The PDK used here is ASAP7 with modified .lib files: the timing, capacitance and power values were changed, while the .lef, .gds and wire RC files are unchanged. All results below are for the modified .lib, and differ from what the original PDK gives.

[src/rtl/twobit_26x18_mesh.sv]
// ---------------------------------------------------------------------------
// twobit_26x18_mesh
//
// Purpose:
//   18-row x 26-column array of 2-bit cells. Rows are loaded one at a time
//   while `high` is low. A rising edge of `high`, seen as high=1 now and
//   high=0 on the previous clock, captures the array into a snapshot. The
//   snapshot is then evaluated cell by cell against its right-hand
//   neighbour, which wraps from column 25 to column 0 of the same row. The
//   result is presented on `out` for exactly one cycle.
//
// Ports:
//   clk    in   1    rising-edge clock for all state
//   rst_n  in   1    synchronous active-low reset
//   inp    in   52   one row of 26 two-bit cells, column c = inp[2c+1:2c]
//   row    in   5    target row for a write (0..17; larger values ignored)
//   high   in   1    0 = load phase, 1 = evaluate phase
//   out    out  468  match bits, cell (r,c) = out[26r+c]
//
// Output protocol:
//   `out` has no separate valid strobe. It carries a result for exactly one
//   cycle, starting at the 4th rising edge after an evaluation start (the
//   start edge counts as the first). It is all zeros at every other time.
//   The consumer cannot stall the block (there is no ready), so every start
//   yields exactly one pulse unless a reset intervenes. Evaluations overlap
//   freely because each pipeline stage carries its own valid flag.
// ---------------------------------------------------------------------------
module twobit_26x18_mesh (
    input  logic         clk,
    input  logic         rst_n,
    input  logic [51:0]  inp,
    input  logic [4:0]   row,
    input  logic         high,
    output logic [467:0] out
);

    localparam int ROWS = 18;
    localparam int COLS = 26;
    localparam int RW   = 2 * COLS;     // bits per row
    localparam int NB   = ROWS * COLS;  // result bits

    // Cell storage and the snapshot taken at the start of an evaluation.
    logic [RW-1:0] mem  [ROWS];
    logic [RW-1:0] snap [ROWS];

    // Registered copy of high, used to detect the rising edge of high.
    logic          high_q;
    logic          start;

    // Pipeline valid flags and data stages.
    logic          v1;          // snapshot holds a live evaluation
    logic          v2;          // match_q holds a live result
    logic          v3;          // stage3_q holds a live result
    logic [NB-1:0] match_c;     // combinational match vector from snapshot
    logic [NB-1:0] match_q;     // stage 2
    logic [NB-1:0] stage3_q;    // stage 3

    assign start = high && !high_q;

    // A cell matches when it is the don't-care code or equals its neighbour.
    function automatic logic cell_match(input logic [1:0] cur,
                                        input logic [1:0] nxt);
        return (cur == 2'b11) || (cur == nxt);
    endfunction

    // -----------------------------------------------------------------------
    // Array writes: only in the load phase. The row decode compares against
    // each legal row, so out-of-range row values write nothing.
    // -----------------------------------------------------------------------
    always_ff @(posedge clk) begin
        if (!rst_n) begin
            for (int r = 0; r < ROWS; r++) begin
                mem[r] <= '0;
            end
        end else if (!high) begin
            for (int r = 0; r < ROWS; r++) begin
                if (row == r[4:0]) begin
                    mem[r] <= inp;
                end
            end
        end
    end

    // -----------------------------------------------------------------------
    // Stage 1: high history and snapshot capture on an evaluation start.
    // The snapshot is only reloaded on a start, so writes made while an
    // evaluation is in flight never disturb it.
    // -----------------------------------------------------------------------
    always_ff @(posedge clk) begin
        if (!rst_n) begin
            high_q <= 1'b0;
            v1     <= 1'b0;
            for (int r = 0; r < ROWS; r++) begin
                snap[r] <= '0;
            end
        end else begin
            high_q <= high;
            v1     <= start;
            if (start) begin
                for (int r = 0; r < ROWS; r++) begin
                    snap[r] <= mem[r];
                end
            end
        end
    end

    // -----------------------------------------------------------------------
    // Match computation from the snapshot. Column 25 wraps to column 0.
    // -----------------------------------------------------------------------
    always_comb begin
        match_c = '0;
        for (int r = 0; r < ROWS; r++) begin
            for (int c = 0; c < COLS; c++) begin
                match_c[r*COLS + c] = cell_match(
                    snap[r][2*c +: 2],
                    snap[r][2*((c + 1) % COLS) +: 2]);
            end
        end
    end

    // -----------------------------------------------------------------------
    // Stages 2 and 3, then the output register. The output is forced back
    // to zero whenever stage 3 holds nothing, which gives the one-cycle
    // pulse without any extra counter.
    // -----------------------------------------------------------------------
    always_ff @(posedge clk) begin
        if (!rst_n) begin
            v2       <= 1'b0;
            v3       <= 1'b0;
            match_q  <= '0;
            stage3_q <= '0;
            out      <= '0;
        end else begin
            v2       <= v1;
            v3       <= v2;
            match_q  <= v1 ? match_c : '0;
            stage3_q <= v2 ? match_q : '0;
            out      <= v3 ? stage3_q : '0;
        end
    end

endmodule

[config.mk]
export PLATFORM = asap7
export DESIGN_NAME = twobit_26x18_mesh
export DESIGN_NICKNAME = d
export VERILOG_FILES = /design/src/rtl/twobit_26x18_mesh.sv
export SDC_FILE = /design/constraint.sdc
export NUM_CORES = 2
export LEC_CHECK = 0
export BUFFER_PORTS_ARGS = -buffer_cell BUFx4_ASAP7_75t_R
export CORE_MARGIN = 1
export CORE_UTILIZATION = 55
export CORNER = TC
export DETAILED_ROUTE_END_ITERATION = 10
export PLACE_DENSITY_LB_ADDON = 0.15
export RECOVER_POWER = 100
export SYNTH_ARGS = -nofsm -noshare
export SYNTH_HDL_FRONTEND = slang
export SYNTH_SLANG_ARGS = --single-unit
export TC_NLDM_LIB_FILES = /design/modified/asap7sc7p5t_AO_RVT_TT_nldm_211120.lib /design/modified/asap7sc7p5t_INVBUF_RVT_TT_nldm_220122.lib /design/modified/asap7sc7p5t_OA_RVT_TT_nldm_211120.lib /design/modified/asap7sc7p5t_SIMPLE_RVT_TT_nldm_211120.lib /design/modified/asap7sc7p5t_SEQ_RVT_TT_nldm_220123.lib
[constraint.sdc]
# times in ps, capacitances in fF
create_clock -name clk -period 140 [get_ports clk]
set_clock_uncertainty 10 [all_clocks]
set_input_delay 7 -clock clk [delete_from_list [all_inputs] [get_ports clk]]
set_output_delay 7 -clock clk [all_outputs]
set_load 5 [all_outputs]
[asap7_excerpts/config.mk]
# Some lines of asap7/config.mk
# A value set with ?= is a default, which the design's own settings replace.
export DONT_USE_CELLS          = *x1p*_ASAP7* *xp*_ASAP7*
export DONT_USE_CELLS          += SDF* ICG*
export IO_PLACER_H             ?= M4
export IO_PLACER_V             ?= M5
export PLACE_DENSITY ?= 0.60
export MIN_ROUTING_LAYER       ?= M2
export MIN_CLK_ROUTING_LAYER   ?= M4
export MAX_ROUTING_LAYER       ?= M7
[asap7_excerpts/tech.lef]
# Some lines of asap7/lef/asap7_tech_1x_201209.lef
LAYER M1
  TYPE ROUTING ;
  DIRECTION VERTICAL ;
  PITCH 0.036 ;
  WIDTH 0.018 ;
END M1
LAYER M2
  TYPE ROUTING ;
  DIRECTION HORIZONTAL ;
  WIDTH 0.018 ;
  PITCH 0.045 0.036 ;
END M2
LAYER M3
  TYPE ROUTING ;
  DIRECTION VERTICAL ;
  PITCH 0.036 ;
  WIDTH 0.018 ;
END M3
LAYER M4
  TYPE ROUTING ;
  DIRECTION HORIZONTAL ;
  PITCH 0.048 ;
  WIDTH 0.024 ;
END M4
LAYER M5
  TYPE ROUTING ;
  DIRECTION VERTICAL ;
  PITCH 0.048 ;
  WIDTH 0.024 ;
END M5
LAYER M6
  TYPE ROUTING ;
  DIRECTION HORIZONTAL ;
  PITCH 0.064 ;
  WIDTH 0.032 ;
END M6
LAYER M7
  TYPE ROUTING ;
  DIRECTION VERTICAL ;
  PITCH 0.064 ;
  WIDTH 0.032 ;
  TYPE ROUTING ;
  DIRECTION VERTICAL ;
END M7
# Some lines of asap7/lef/asap7sc7p5t_28_R_1x_220121a.lef
SITE asap7sc7p5t
  CLASS CORE ;
  SIZE 0.054 BY 0.270 ;
END asap7sc7p5t
[asap7_excerpts/setRC.tcl]
# Some lines of asap7/setRC.tcl
# kohm/um and fF/um, for estimates until the routed wires are extracted.
set_layer_rc -layer M2 -resistance 4.62311E-02 -capacitance 1.84542E-01
set_layer_rc -layer M3 -resistance 3.63251E-02 -capacitance 1.53955E-01
set_layer_rc -layer M4 -resistance 2.03083E-02 -capacitance 1.89434E-01
set_layer_rc -layer M5 -resistance 1.93005E-02 -capacitance 1.71593E-01
set_layer_rc -layer M6 -resistance 1.18619E-02 -capacitance 1.76146E-01
set_layer_rc -layer M7 -resistance 1.25311E-02 -capacitance 1.47030E-01
set_wire_rc -signal -resistance 3.23151E-02 -capacitance 1.73323E-01
set_wire_rc -clock -resistance 5.13971E-02 -capacitance 1.44549E-01
[asap7_excerpts/modified/cells.lib]
/* Modified .lib (not the original ASAP7 values) */
/* An excerpt, not the whole library; the values are the modified ones that the flow read. It holds,
   for a selection of cell families, the type with the most instances after synthesis. It also
   covers part of the worst setup path after layout. Some of that path's arcs have their delay
   table, with only the index points near the path's slews and loads. Of an arc's conditions, only
   those that set its delay on the path are kept. The other tables are samples, cut to their first
   index points. Units and nominal conditions, the same in each file, are given once. Other cells,
   attributes and tables are omitted. */
/* /design/modified/asap7sc7p5t_AO_RVT_TT_nldm_211120.lib (modified) */
library (asap7sc7p5t_AO_RVT_TT_nldm_211120) {
  delay_model : table_lookup;
  capacitive_load_unit (1,ff);
  leakage_power_unit : "1pW";
  time_unit : "1ps";
  voltage_unit : "1V";
  nom_voltage : 0.7;
  lu_table_template (delay_template_7x7_x1) {
    variable_1 : input_net_transition;
    variable_2 : total_output_net_capacitance;
  }
  power_lut_template (power_template_7x7_x1) {
    variable_1 : input_transition_time;
    variable_2 : total_output_net_capacitance;
  }
  cell (AO21x1_ASAP7_75t_R) {
    area : 0.08748;
    leakage_power () {
      value : 183.213;
    }
    pin (Y) {
      direction : output;
      function : "(A1 * A2) + (B)";
      internal_power () {
        related_pin : "B";
        when : "(!A1 * !A2)";
        rise_power (power_template_7x7_x1) {
          index_1 ("5, 10, 20");
          index_2 ("0.72, 1.44");
          values ( \
            "0.0899541, 0.0935621", \
            "0.0862517, 0.0896559", \
            "0.082624, 0.0854931" \
          );
        }
      }
    }
    pin (A1) {
      direction : input;
      capacitance : 0.494862;
    }
    pin (A2) {
      direction : input;
      capacitance : 0.507318;
    }
    pin (B) {
      direction : input;
      capacitance : 0.507956;
    }
  }
  cell (AO21x2_ASAP7_75t_R) {
    area : 0.10206;
    pin (Y) {
      direction : output;
      function : "(A1 * A2) + (B)";
      timing () {
        related_pin : "A1";
        timing_sense : positive_unate;
        timing_type : combinational;
        cell_fall (delay_template_7x7_x1) {
          index_1 ("5, 10, 20");
          index_2 ("1.44, 2.88, 5.76");
          values ( \
            "17.4866, 20.0025, 24.1335", \
            "18.498, 21.001, 25.1414", \
            "20.8674, 23.3677, 27.5107" \
          );
        }
      }
    }
    pin (A1) {
      direction : input;
      capacitance : 0.495142;
    }
    pin (A2) {
      direction : input;
      capacitance : 0.508902;
    }
    pin (B) {
      direction : input;
      capacitance : 0.509477;
    }
  }
}
/* /design/modified/asap7sc7p5t_INVBUF_RVT_TT_nldm_220122.lib (modified) */
library (asap7sc7p5t_INVBUF_RVT_TT_nldm_211120) {
  lu_table_template (delay_template_7x7_x1) {
    variable_1 : input_net_transition;
    variable_2 : total_output_net_capacitance;
  }
  cell (BUFx16f_ASAP7_75t_R) {
    area : 0.32076;
    pin (Y) {
      direction : output;
      function : "A";
      timing () {
        related_pin : "A";
        timing_sense : positive_unate;
        timing_type : combinational;
        cell_fall (delay_template_7x7_x1) {
          index_1 ("5, 10");
          index_2 ("23.04, 46.08, 92.16");
          values ( \
            "12.5231, 15.5791, 21.1484", \
            "13.4244, 16.4879, 22.0596" \
          );
        }
      }
    }
    pin (A) {
      direction : input;
      capacitance : 2.29503;
    }
  }
  cell (BUFx2_ASAP7_75t_R) {
    area : 0.0729;
    leakage_power () {
      value : 308.323;
    }
    pin (Y) {
      direction : output;
      function : "A";
    }
    pin (A) {
      direction : input;
      capacitance : 0.523593;
    }
  }
  cell (BUFx6f_ASAP7_75t_R) {
    area : 0.1458;
    pin (Y) {
      direction : output;
      function : "A";
      timing () {
        related_pin : "A";
        timing_sense : positive_unate;
        timing_type : combinational;
        cell_fall (delay_template_7x7_x1) {
          index_1 ("5, 10");
          index_2 ("2.88, 5.76");
          values ( \
            "8.24502, 9.41424", \
            "9.19662, 10.3668" \
          );
        }
      }
    }
    pin (A) {
      direction : input;
      capacitance : 1.17881;
    }
  }
  cell (INVx1_ASAP7_75t_R) {
    area : 0.04374;
    leakage_power () {
      value : 70.0876;
    }
    pin (Y) {
      direction : output;
      function : "!A";
      timing () {
        related_pin : "A";
        timing_sense : negative_unate;
        timing_type : combinational;
        cell_rise (delay_template_7x7_x1) {
          index_1 ("5, 10, 20");
          index_2 ("0.72, 1.44, 2.88");
          values ( \
            "4.07522, 5.80634, 9.18954", \
            "5.13262, 6.85338, 10.2146", \
            "6.83999, 9.00847, 12.4871" \
          );
        }
      }
    }
    pin (A) {
      direction : input;
      capacitance : 0.725316;
    }
  }
}
/* /design/modified/asap7sc7p5t_OA_RVT_TT_nldm_211120.lib (modified) */
library (asap7sc7p5t_OA_RVT_TT_nldm_211120) {
  lu_table_template (delay_template_7x7_x1) {
    variable_1 : input_net_transition;
    variable_2 : total_output_net_capacitance;
  }
  power_lut_template (power_template_7x7_x1) {
    variable_1 : input_transition_time;
    variable_2 : total_output_net_capacitance;
  }
  cell (OAI22x1_ASAP7_75t_R) {
    area : 0.1458;
    leakage_power () {
      value : 380.039;
    }
    pin (Y) {
      direction : output;
      function : "(!A1 * !A2) + (!B1 * !B2)";
      timing () {
        related_pin : "A2";
        timing_sense : negative_unate;
        timing_type : combinational;
        when : "(!A1 * B1 * !B2)";
        cell_rise (delay_template_7x7_x1) {
          index_1 ("10, 20");
          index_2 ("0.72, 1.44");
          values ( \
            "8.05292, 10.141", \
            "10.132, 12.3072" \
          );
        }
      }
      internal_power () {
        related_pin : "B2";
        when : "(!A1 * A2 * !B1)";
        rise_power (power_template_7x7_x1) {
          index_1 ("5, 10");
          index_2 ("0.72, 1.44, 2.88");
          values ( \
            "0.463285, 0.464296, 0.466175", \
            "0.455951, 0.456128, 0.461182" \
          );
        }
      }
    }
    pin (A1) {
      direction : input;
      capacitance : 1.11308;
    }
    pin (A2) {
      direction : input;
      capacitance : 1.25653;
    }
    pin (B1) {
      direction : input;
      capacitance : 1.0179;
    }
    pin (B2) {
      direction : input;
      capacitance : 1.16666;
    }
  }
}
/* /design/modified/asap7sc7p5t_SIMPLE_RVT_TT_nldm_211120.lib (modified) */
library (asap7sc7p5t_SIMPLE_RVT_TT_nldm_211120) {
  lu_table_template (delay_template_7x7_x1) {
    variable_1 : input_net_transition;
    variable_2 : total_output_net_capacitance;
  }
  cell (AND3x1_ASAP7_75t_R) {
    area : 0.08748;
    leakage_power () {
      value : 188.421;
    }
    pin (Y) {
      direction : output;
      function : "(A * B * C)";
      timing () {
        related_pin : "A";
        timing_sense : positive_unate;
        timing_type : combinational;
        cell_rise (delay_template_7x7_x1) {
          index_1 ("5, 10, 20");
          index_2 ("0.72, 1.44");
          values ( \
            "17.7416, 20.8053", \
            "18.7912, 21.8932", \
            "21.1127, 24.1256" \
          );
        }
      }
    }
    pin (A) {
      direction : input;
      capacitance : 0.566165;
    }
    pin (B) {
      direction : input;
      capacitance : 0.530894;
    }
    pin (C) {
      direction : input;
      capacitance : 0.530198;
    }
  }
  cell (NAND2x1_ASAP7_75t_R) {
    area : 0.08748;
    leakage_power () {
      value : 227.176;
    }
    pin (Y) {
      direction : output;
      function : "(!A) + (!B)";
      timing () {
        related_pin : "A";
        timing_sense : negative_unate;
        timing_type : combinational;
        cell_rise (delay_template_7x7_x1) {
          index_1 ("5, 10");
          index_2 ("0.72, 1.44");
          values ( \
            "6.4338, 8.27161", \
            "7.49735, 9.39548" \
          );
        }
      }
    }
    pin (A) {
      direction : input;
      capacitance : 0.891165;
    }
    pin (B) {
      direction : input;
      capacitance : 0.891298;
    }
  }
  cell (NOR2x1_ASAP7_75t_R) {
    area : 0.08748;
    leakage_power () {
      value : 119.812;
    }
    pin (Y) {
      direction : output;
      function : "(!A * !B)";
      timing () {
        related_pin : "A";
        timing_sense : negative_unate;
        timing_type : combinational;
        cell_rise (delay_template_7x7_x1) {
          index_1 ("5, 10, 20");
          index_2 ("0.72, 1.44");
          values ( \
            "6.2674, 8.16202", \
            "7.28277, 9.19235", \
            "8.89489, 11.0198" \
          );
        }
      }
    }
    pin (A) {
      direction : input;
      capacitance : 1.06144;
    }
    pin (B) {
      direction : input;
      capacitance : 1.07821;
    }
  }
  cell (OR5x1_ASAP7_75t_R) {
    area : 0.11664;
    leakage_power () {
      value : 109.087;
    }
    pin (Y) {
      direction : output;
      function : "(A) + (B) + (C) + (D) + (E)";
      timing () {
        related_pin : "A";
        timing_sense : positive_unate;
        timing_type : combinational;
        cell_rise (delay_template_7x7_x1) {
          index_1 ("5, 10");
          index_2 ("0.72, 1.44, 2.88");
          values ( \
            "10.2556, 12.2624, 15.9479", \
            "11.3292, 13.3201, 16.9948" \
          );
        }
      }
    }
    pin (A) {
      direction : input;
      capacitance : 0.604493;
    }
    pin (B) {
      direction : input;
      capacitance : 0.54951;
    }
    pin (C) {
      direction : input;
      capacitance : 0.547567;
    }
    pin (D) {
      direction : input;
      capacitance : 0.548304;
    }
    pin (E) {
      direction : input;
      capacitance : 0.591954;
    }
  }
}
/* /design/modified/asap7sc7p5t_SEQ_RVT_TT_nldm_220123.lib (modified) */
library (asap7sc7p5t_SEQ_RVT_TT_nldm_220123) {
  lu_table_template (delay_template_7x7) {
    variable_1 : input_net_transition;
    variable_2 : total_output_net_capacitance;
  }
  power_lut_template (passive_power_template_7x1) {
    variable_1 : input_transition_time;
  }
  cell (DFFHQNx1_ASAP7_75t_R) {
    area : 0.2916;
    leakage_power () {
      value : 303.253;
    }
    pin (QN) {
      direction : output;
      function : "IQN";
      timing () {
        related_pin : "CLK";
        timing_sense : non_unate;
        timing_type : rising_edge;
        cell_fall (delay_template_7x7) {
          index_1 ("5, 10");
          index_2 ("0.72, 1.44, 2.88");
          values ( \
            "26.7839, 29.8712, 34.7775", \
            "27.8098, 30.8962, 35.803" \
          );
        }
      }
    }
    pin (CLK) {
      direction : input;
      capacitance : 0.417768;
      internal_power () {
        when : "(!D * !QN)";
        fall_power (passive_power_template_7x1) {
          index_1 ("5, 10");
          values ( \
            "0.946831, 0.941168" \
          );
        }
      }
    }
    pin (D) {
      direction : input;
      capacitance : 0.491763;
    }
    ff (IQN,IQNN) {
      clocked_on : "CLK";
      next_state : "!D";
    }
  }
}
# results with the modified .lib
---- Word-level counts from Yosys, hierarchy flattened ----
Memories as Yosys holds them, arrays and structs flattened.
Cells that the tools add are included.
storage, ports and cells
  RAM bits ................................ 1872
  input bits .............................. 60
  flip-flop bits (word level) ............. 1408
  memories kept ........................... 2
memory list
  name  depth  bits a word  read ports  clocked after memory_dff  wr ports  line  RTL
  mem   18     52           18          0                         18        43    logic [RW-1:0] mem [ROWS];
  snap  18     52           18          0                         18        44    logic [RW-1:0] snap [ROWS];
cells by class
  reductions and logical operators ........ 474
  bitwise operators ....................... 36
  equality and inequality tests ........... 953
  multiplexer cells ....................... 112
operators with widths
  cell                                                  count
  2-to-1 mux 52 bit                                     36
  equality test 2 bit                                   468
  equality test 2 bit (second input constant)           468
  logical OR 1 bit                                      468
  2-to-1 mux 1 bit                                      76
  equality test 5 x 4 -> 1 bit (second input constant)  8
  bitwise OR 1 bit                                      36
  equality test 5 x 3 -> 1 bit (second input constant)  4
  equality test 5 x 2 -> 1 bit (second input constant)  2
  equality test 5 bit (second input constant)           2
  AND reduction 2 bit                                   3
  equality test 5 x 1 -> 1 bit (second input constant)  1
  logical NOT 5 bit                                     1
  logical AND 1 bit                                     1
  logical NOT 1 bit                                     1

---- Logic depth before layout (Yosys ltp) ----
  depth after elaboration ................. 6
  depth in mapped cells ................... 8
  gate-level depth less buffers ........... 4

---- Worst setup path after synthesis ----
Ideal clock, no wire load.
  path type ............................... reg2reg
  start ................................... register high_q
  end ..................................... memory snap[17][0] in the netlist's numbering
  data arrival time ....................... 118.3 ps
  setup slack ............................. -0.4 ps
  cell stages (with the launch flop) ...... 7
  clock period less this slack ............ 140.4 ps
  path buffers ............................ 4
  path through ............................ DFFHQNx1 -> AO21x1 -> BUFx2 -> BUFx2 -> BUFx3 -> BUFx2 -> OAI22x1
RTL lines
  what                    line  RTL
  start, declared         47    logic high_q;
  start signal, assigned  97    high_q <= high;
  end, declared           44

---- Use of the excerpt's cells after synthesis ----
cells by type
  cell                           count  area of all instances (sq um)
  DFFHQNx1                       3280   956.448
  INVx1                          2095   91.635
  AO21x1                         1337   116.961
  NOR2x1                         1206   105.501
  OAI22x1                        936    136.469
  BUFx2                          812    59.195
  AND3x1                         364    31.843
  AO21x2                         68     6.940
  NAND2x1                        11     0.962
  BUFx6f                         9      1.312
  OR5x1                          4      0.467
  types not in the excerpt (11)  1558   194.541
  all cells                      11680  1702.273

---- Slew, load and delay along the final worst setup path ----
Extracted parasitics: loads include the wires, and delays are computed at the effective capacitance, not at the whole load.
launch
  path type ............................... reg2reg
  clock arrival at the launching flip-flop .. 62.3 ps
arc by arc
  cell      arc        edges         input wire delay (ps)  input slew (ps)  fanout  output load (fF)  cell delay (ps)
  DFFHQNx1  CLK to QN  rise to fall  0.0                    7.8              2       1.20              29.4
  AO21x2    A1 to Y    fall to fall  0.1                    13.4             2       1.85              20.0
  BUFx6f    A to Y     fall to fall  0.1                    9.3              2       3.89              9.3
  BUFx6f    A to Y     fall to fall  0.5                    5.3              1       3.81              8.3
  BUFx16f   A to Y     fall to fall  1.2                    6.3              17      31.50             10.7
  BUFx12f   A to Y     fall to fall  11.6                   37.1             10      13.15             14.4
  BUFx3     A to Y     fall to fall  3.5                    13.4             5       6.70              13.6
  OAI22x1   A2 to Y    fall to rise  0.6                    10.9             1       0.71              8.2
end of the path
  data arrival time ....................... 193.8 ps
  data required time ...................... 183.1 ps
  setup slack ............................. -10.7 ps

# results with the modified .lib
==> reports/metrics.cfg <==
[run_status]
status = complete, but fails checks
violations = setup timing

[grt]
m4_usage_pct = 3.33
grt.busiest_layer = M2
grt_pass1_vias = 95300
gr-usage-all-layers_pct = 13.6
grt_pass1_wl_mm = 56.8
grt_use_m2_pct = 32.8
grt_max_degree = 61
grt.overflow.total = 0
m3_usage_pct = 27.9

[power]
total_power_mw = 74.3
powerDensity_nw_per_um2 = 38000
vdd_drop_max_uv = 17900
p_leak_nw = 3470

[clock_tree]
root_buffer = BUFx16f
clockBufferDepth = 4
clkSinkCount = 3280
htreeDepth = 4
clkTransAtPathRegs_ps = 8
cts_inserted_buffers = 165
cts_tree = built
clk-insertion-delay-late_ps = 67

[route]
drt_wl_total_mm = 39.8
avgRoutedWirePerCell_microns = 2.96
avgViaCountPerCell = 8.13
drtAntennaViolNets = 0
drt_iter0_markers = 3072
drc = 0
dr.pass1.iters = 6
via_count = 109000

[synth]
yosys.cell_types.count = 22
ys_warn_count = 1
synthesis.instances = 11700
synth_nets = 11700
syn_area_sq_um = 1700
syn_area_per_cell_sq_um = 0.146
ys_ff_latch = 3280
synthTopCellsByArea = DFFHQNx1 (56%), OAI22x1 (8.0%), AO21x1 (6.9%), NOR2x1 (6.2%), INVx1 (5.4%)
yosysTopAreaCell = DFFHQNx1
yosysSeqAreaShare_pct = 56.2
yosysTopAreaCellShare_pct = 56.2

[min_path]
hold_depth = 7
min_path_type = in -> reg
hp-start = rst_n
min_to = high_q$_SDFF_PN0_

[place]
io_buffers = 527
gp_congestion = 0.600
dp_slack_ps = -21.5
hpwl_mm = 26.6

[floorplan]
core_sq_um = 3080
start_util_pct = 55.3
ios = 528
die_x_microns = 57.6
die_area_sq_um = 3320
die_y_microns = 57.6
rows = 205

[setup_path]
crit_slowest_cell = DFFHQNx1
path_cells = AO21x2 > BUFx6f > BUFx6f > BUFx16f > BUFx12f > BUFx3 > OAI22x1
path_class = reg -> reg
cp_slowest_stage_delay_ps = 29
start_kind = register
critPathMaxFanout = 17
r2r_start = high_q$_SDFF_PN0_
cpMostUsedCell = BUFx6f
startpoint = high_q$_SDFF_PN0_
cp.required_ps = 183
arrival_ps = 194
end_kind = register
r2r_slack_ps = -11
reg2reg_to = snap[14][15]$_SDFFCE_PN0P_
r2r_cells = 7

[timing]
finalCritPeriodShare_pct = 108
post-route-worst-setup-slack_ps = -10.7
drv_slew = 0
fmax_mhz = 6640
hold_viol_final = 0
slew_headroom_pct = 49.2
setup_viol = 867
rsz0062_at_grt = true
period_needed_ps = 151
holdWs_ps = 9.78
worst_pin_slew_ps = 163

[layout]
nets = 12700
syn_to_final_growth_pct = 14.8
n_antenna_cell = 0
drive_gt1_share_pct = 20.6
postLayoutCoreUtil_pct = 63.5

[job]
drv_cap = 0

==> per-stage QoR <==
step                area, sq um  std cells  setup TNS, ps
finish                     1950      13400          -2830
global route               1950      13400          -7406
CTS                        1930      13300          -3082
detailed placement         1790      12700         -14392
global placement           1790      12700         -12553
floorplan                  1700      11700          -15.9
==> worst max path at each step <==
stage / cells after the start / endpoint
after floorplan: 6 / snap[17][0]$_SDFFCE_PN0P_
final: 7 / snap[14][15]$_SDFFCE_PN0P_
after detailed placement: 9 / mem[4][43]$_SDFFCE_PN0P_
after CTS: 2 / out[446]
after global routing: 7 / match_q[331]$_SDFF_PN0_
after global placement: 9 / mem[4][47]$_SDFFCE_PN0P_
==> flip-flops by register name, indices dropped and copies added (netlist names) <==
register and cells:
high_q 1, snap 936, v3 1, stage3_q 468
match_q 468, v2 1, v1 1, mem 936
out 468
==> Yosys cell counts <==
cell / n
NOR2x2: 3
OA211x2: 572
AO21x2: 68
OR2x2: 3
NAND2x1: 11
INVx2: 1
OAI22x1: 936
AO221x1: 468
OR5x1: 4
OR5x2: 1
AO21x1: 1337
DFFHQNx1: 3280
BUFx6f: 9
INVx1: 2095
BUFx2: 812
OR4x2: 1
OAI21x1: 468
BUFx3: 34
NOR2x1: 1206
AND3x1: 364
AND5x2: 2
AND2x2: 5
==> placed cells by master (no fill, tap or decap), types with 5 or more instances in the layout <==
master    netlist  final
BUFx6f          9    788
AO221x1       468    468
BUFx24          0    163
AO21x1       1337   1336
INVx3           0     13
BUFx8           0     24
INVx1        2095   2095
INVx2           1     20
BUFx4f          0      8
OA211x2       572    572
BUFx16f         0     24
AO21x2         68     69
NAND2x1        11      9
OAI22x1       936    936
BUFx2         812    370
BUFx4           0     69
AND3x1        364    364
NOR2x1       1206   1206
BUFx10          0     27
INVx4           0      6
BUFx3          34    374
BUFx12f         0     73
DFFHQNx1     3280   3280
OAI21x1       468    468
AND2x2          5      5
==> per-layer routing <==
layer	up-vias	wire, microns
M1	40900	-
M2	59900	14000
M3	7458	19300
M4	886	5370
M5	14	1040
M6	4	6
M7	-	0
==> power breakdown <==
part           total (mW)  leakage (nW)  internal, mW  switching, mW
Clock                24.4           316          15.5           8.87
Combinational        2.72          2200          1.05           1.67
Sequential           47.1           950          47.0          0.170
==> timing repair <==
action                                 4_1_cts  5_1_grt
pin swaps                                    9       35
setup buffers                                7       77
setup endpoints to repair                  541     1316
endpoints found under the hold margin     2094        0
hold buffers                               341        0
cloned                                      10       46
gates resized for setup                    956      210
==> logic make-up (layout without fill, tap and decap cells) <==
family	after synthesis	after routing	synth area share, %
AO/OA/AOI/OAI	3849	3849	26.4
buffers and inverters	2951	4070	9.12
flip-flops	3280	3280	56.2
AND/OR/NAND/NOR	1600	1600	8.27
==> area by class of cell <==
type	instances	area (sq um)
fill	14100	1120
timing repair buffer	1683	205
clock buffer	237	85.1
inverter	2096	91.8
tap	617	18.0
sequential	3280	956
multi-input combinational	5449	591
clock inverter	54	6.08
==> worst max-delay path: cells and delay by family (launching register included) <==
kind                   cells  cell delay (ps)
AOI/OAI and AO/OA          2               28
buffers and inverters      5               56
DFF                        1               29
(Power assumes the default switching activity.)
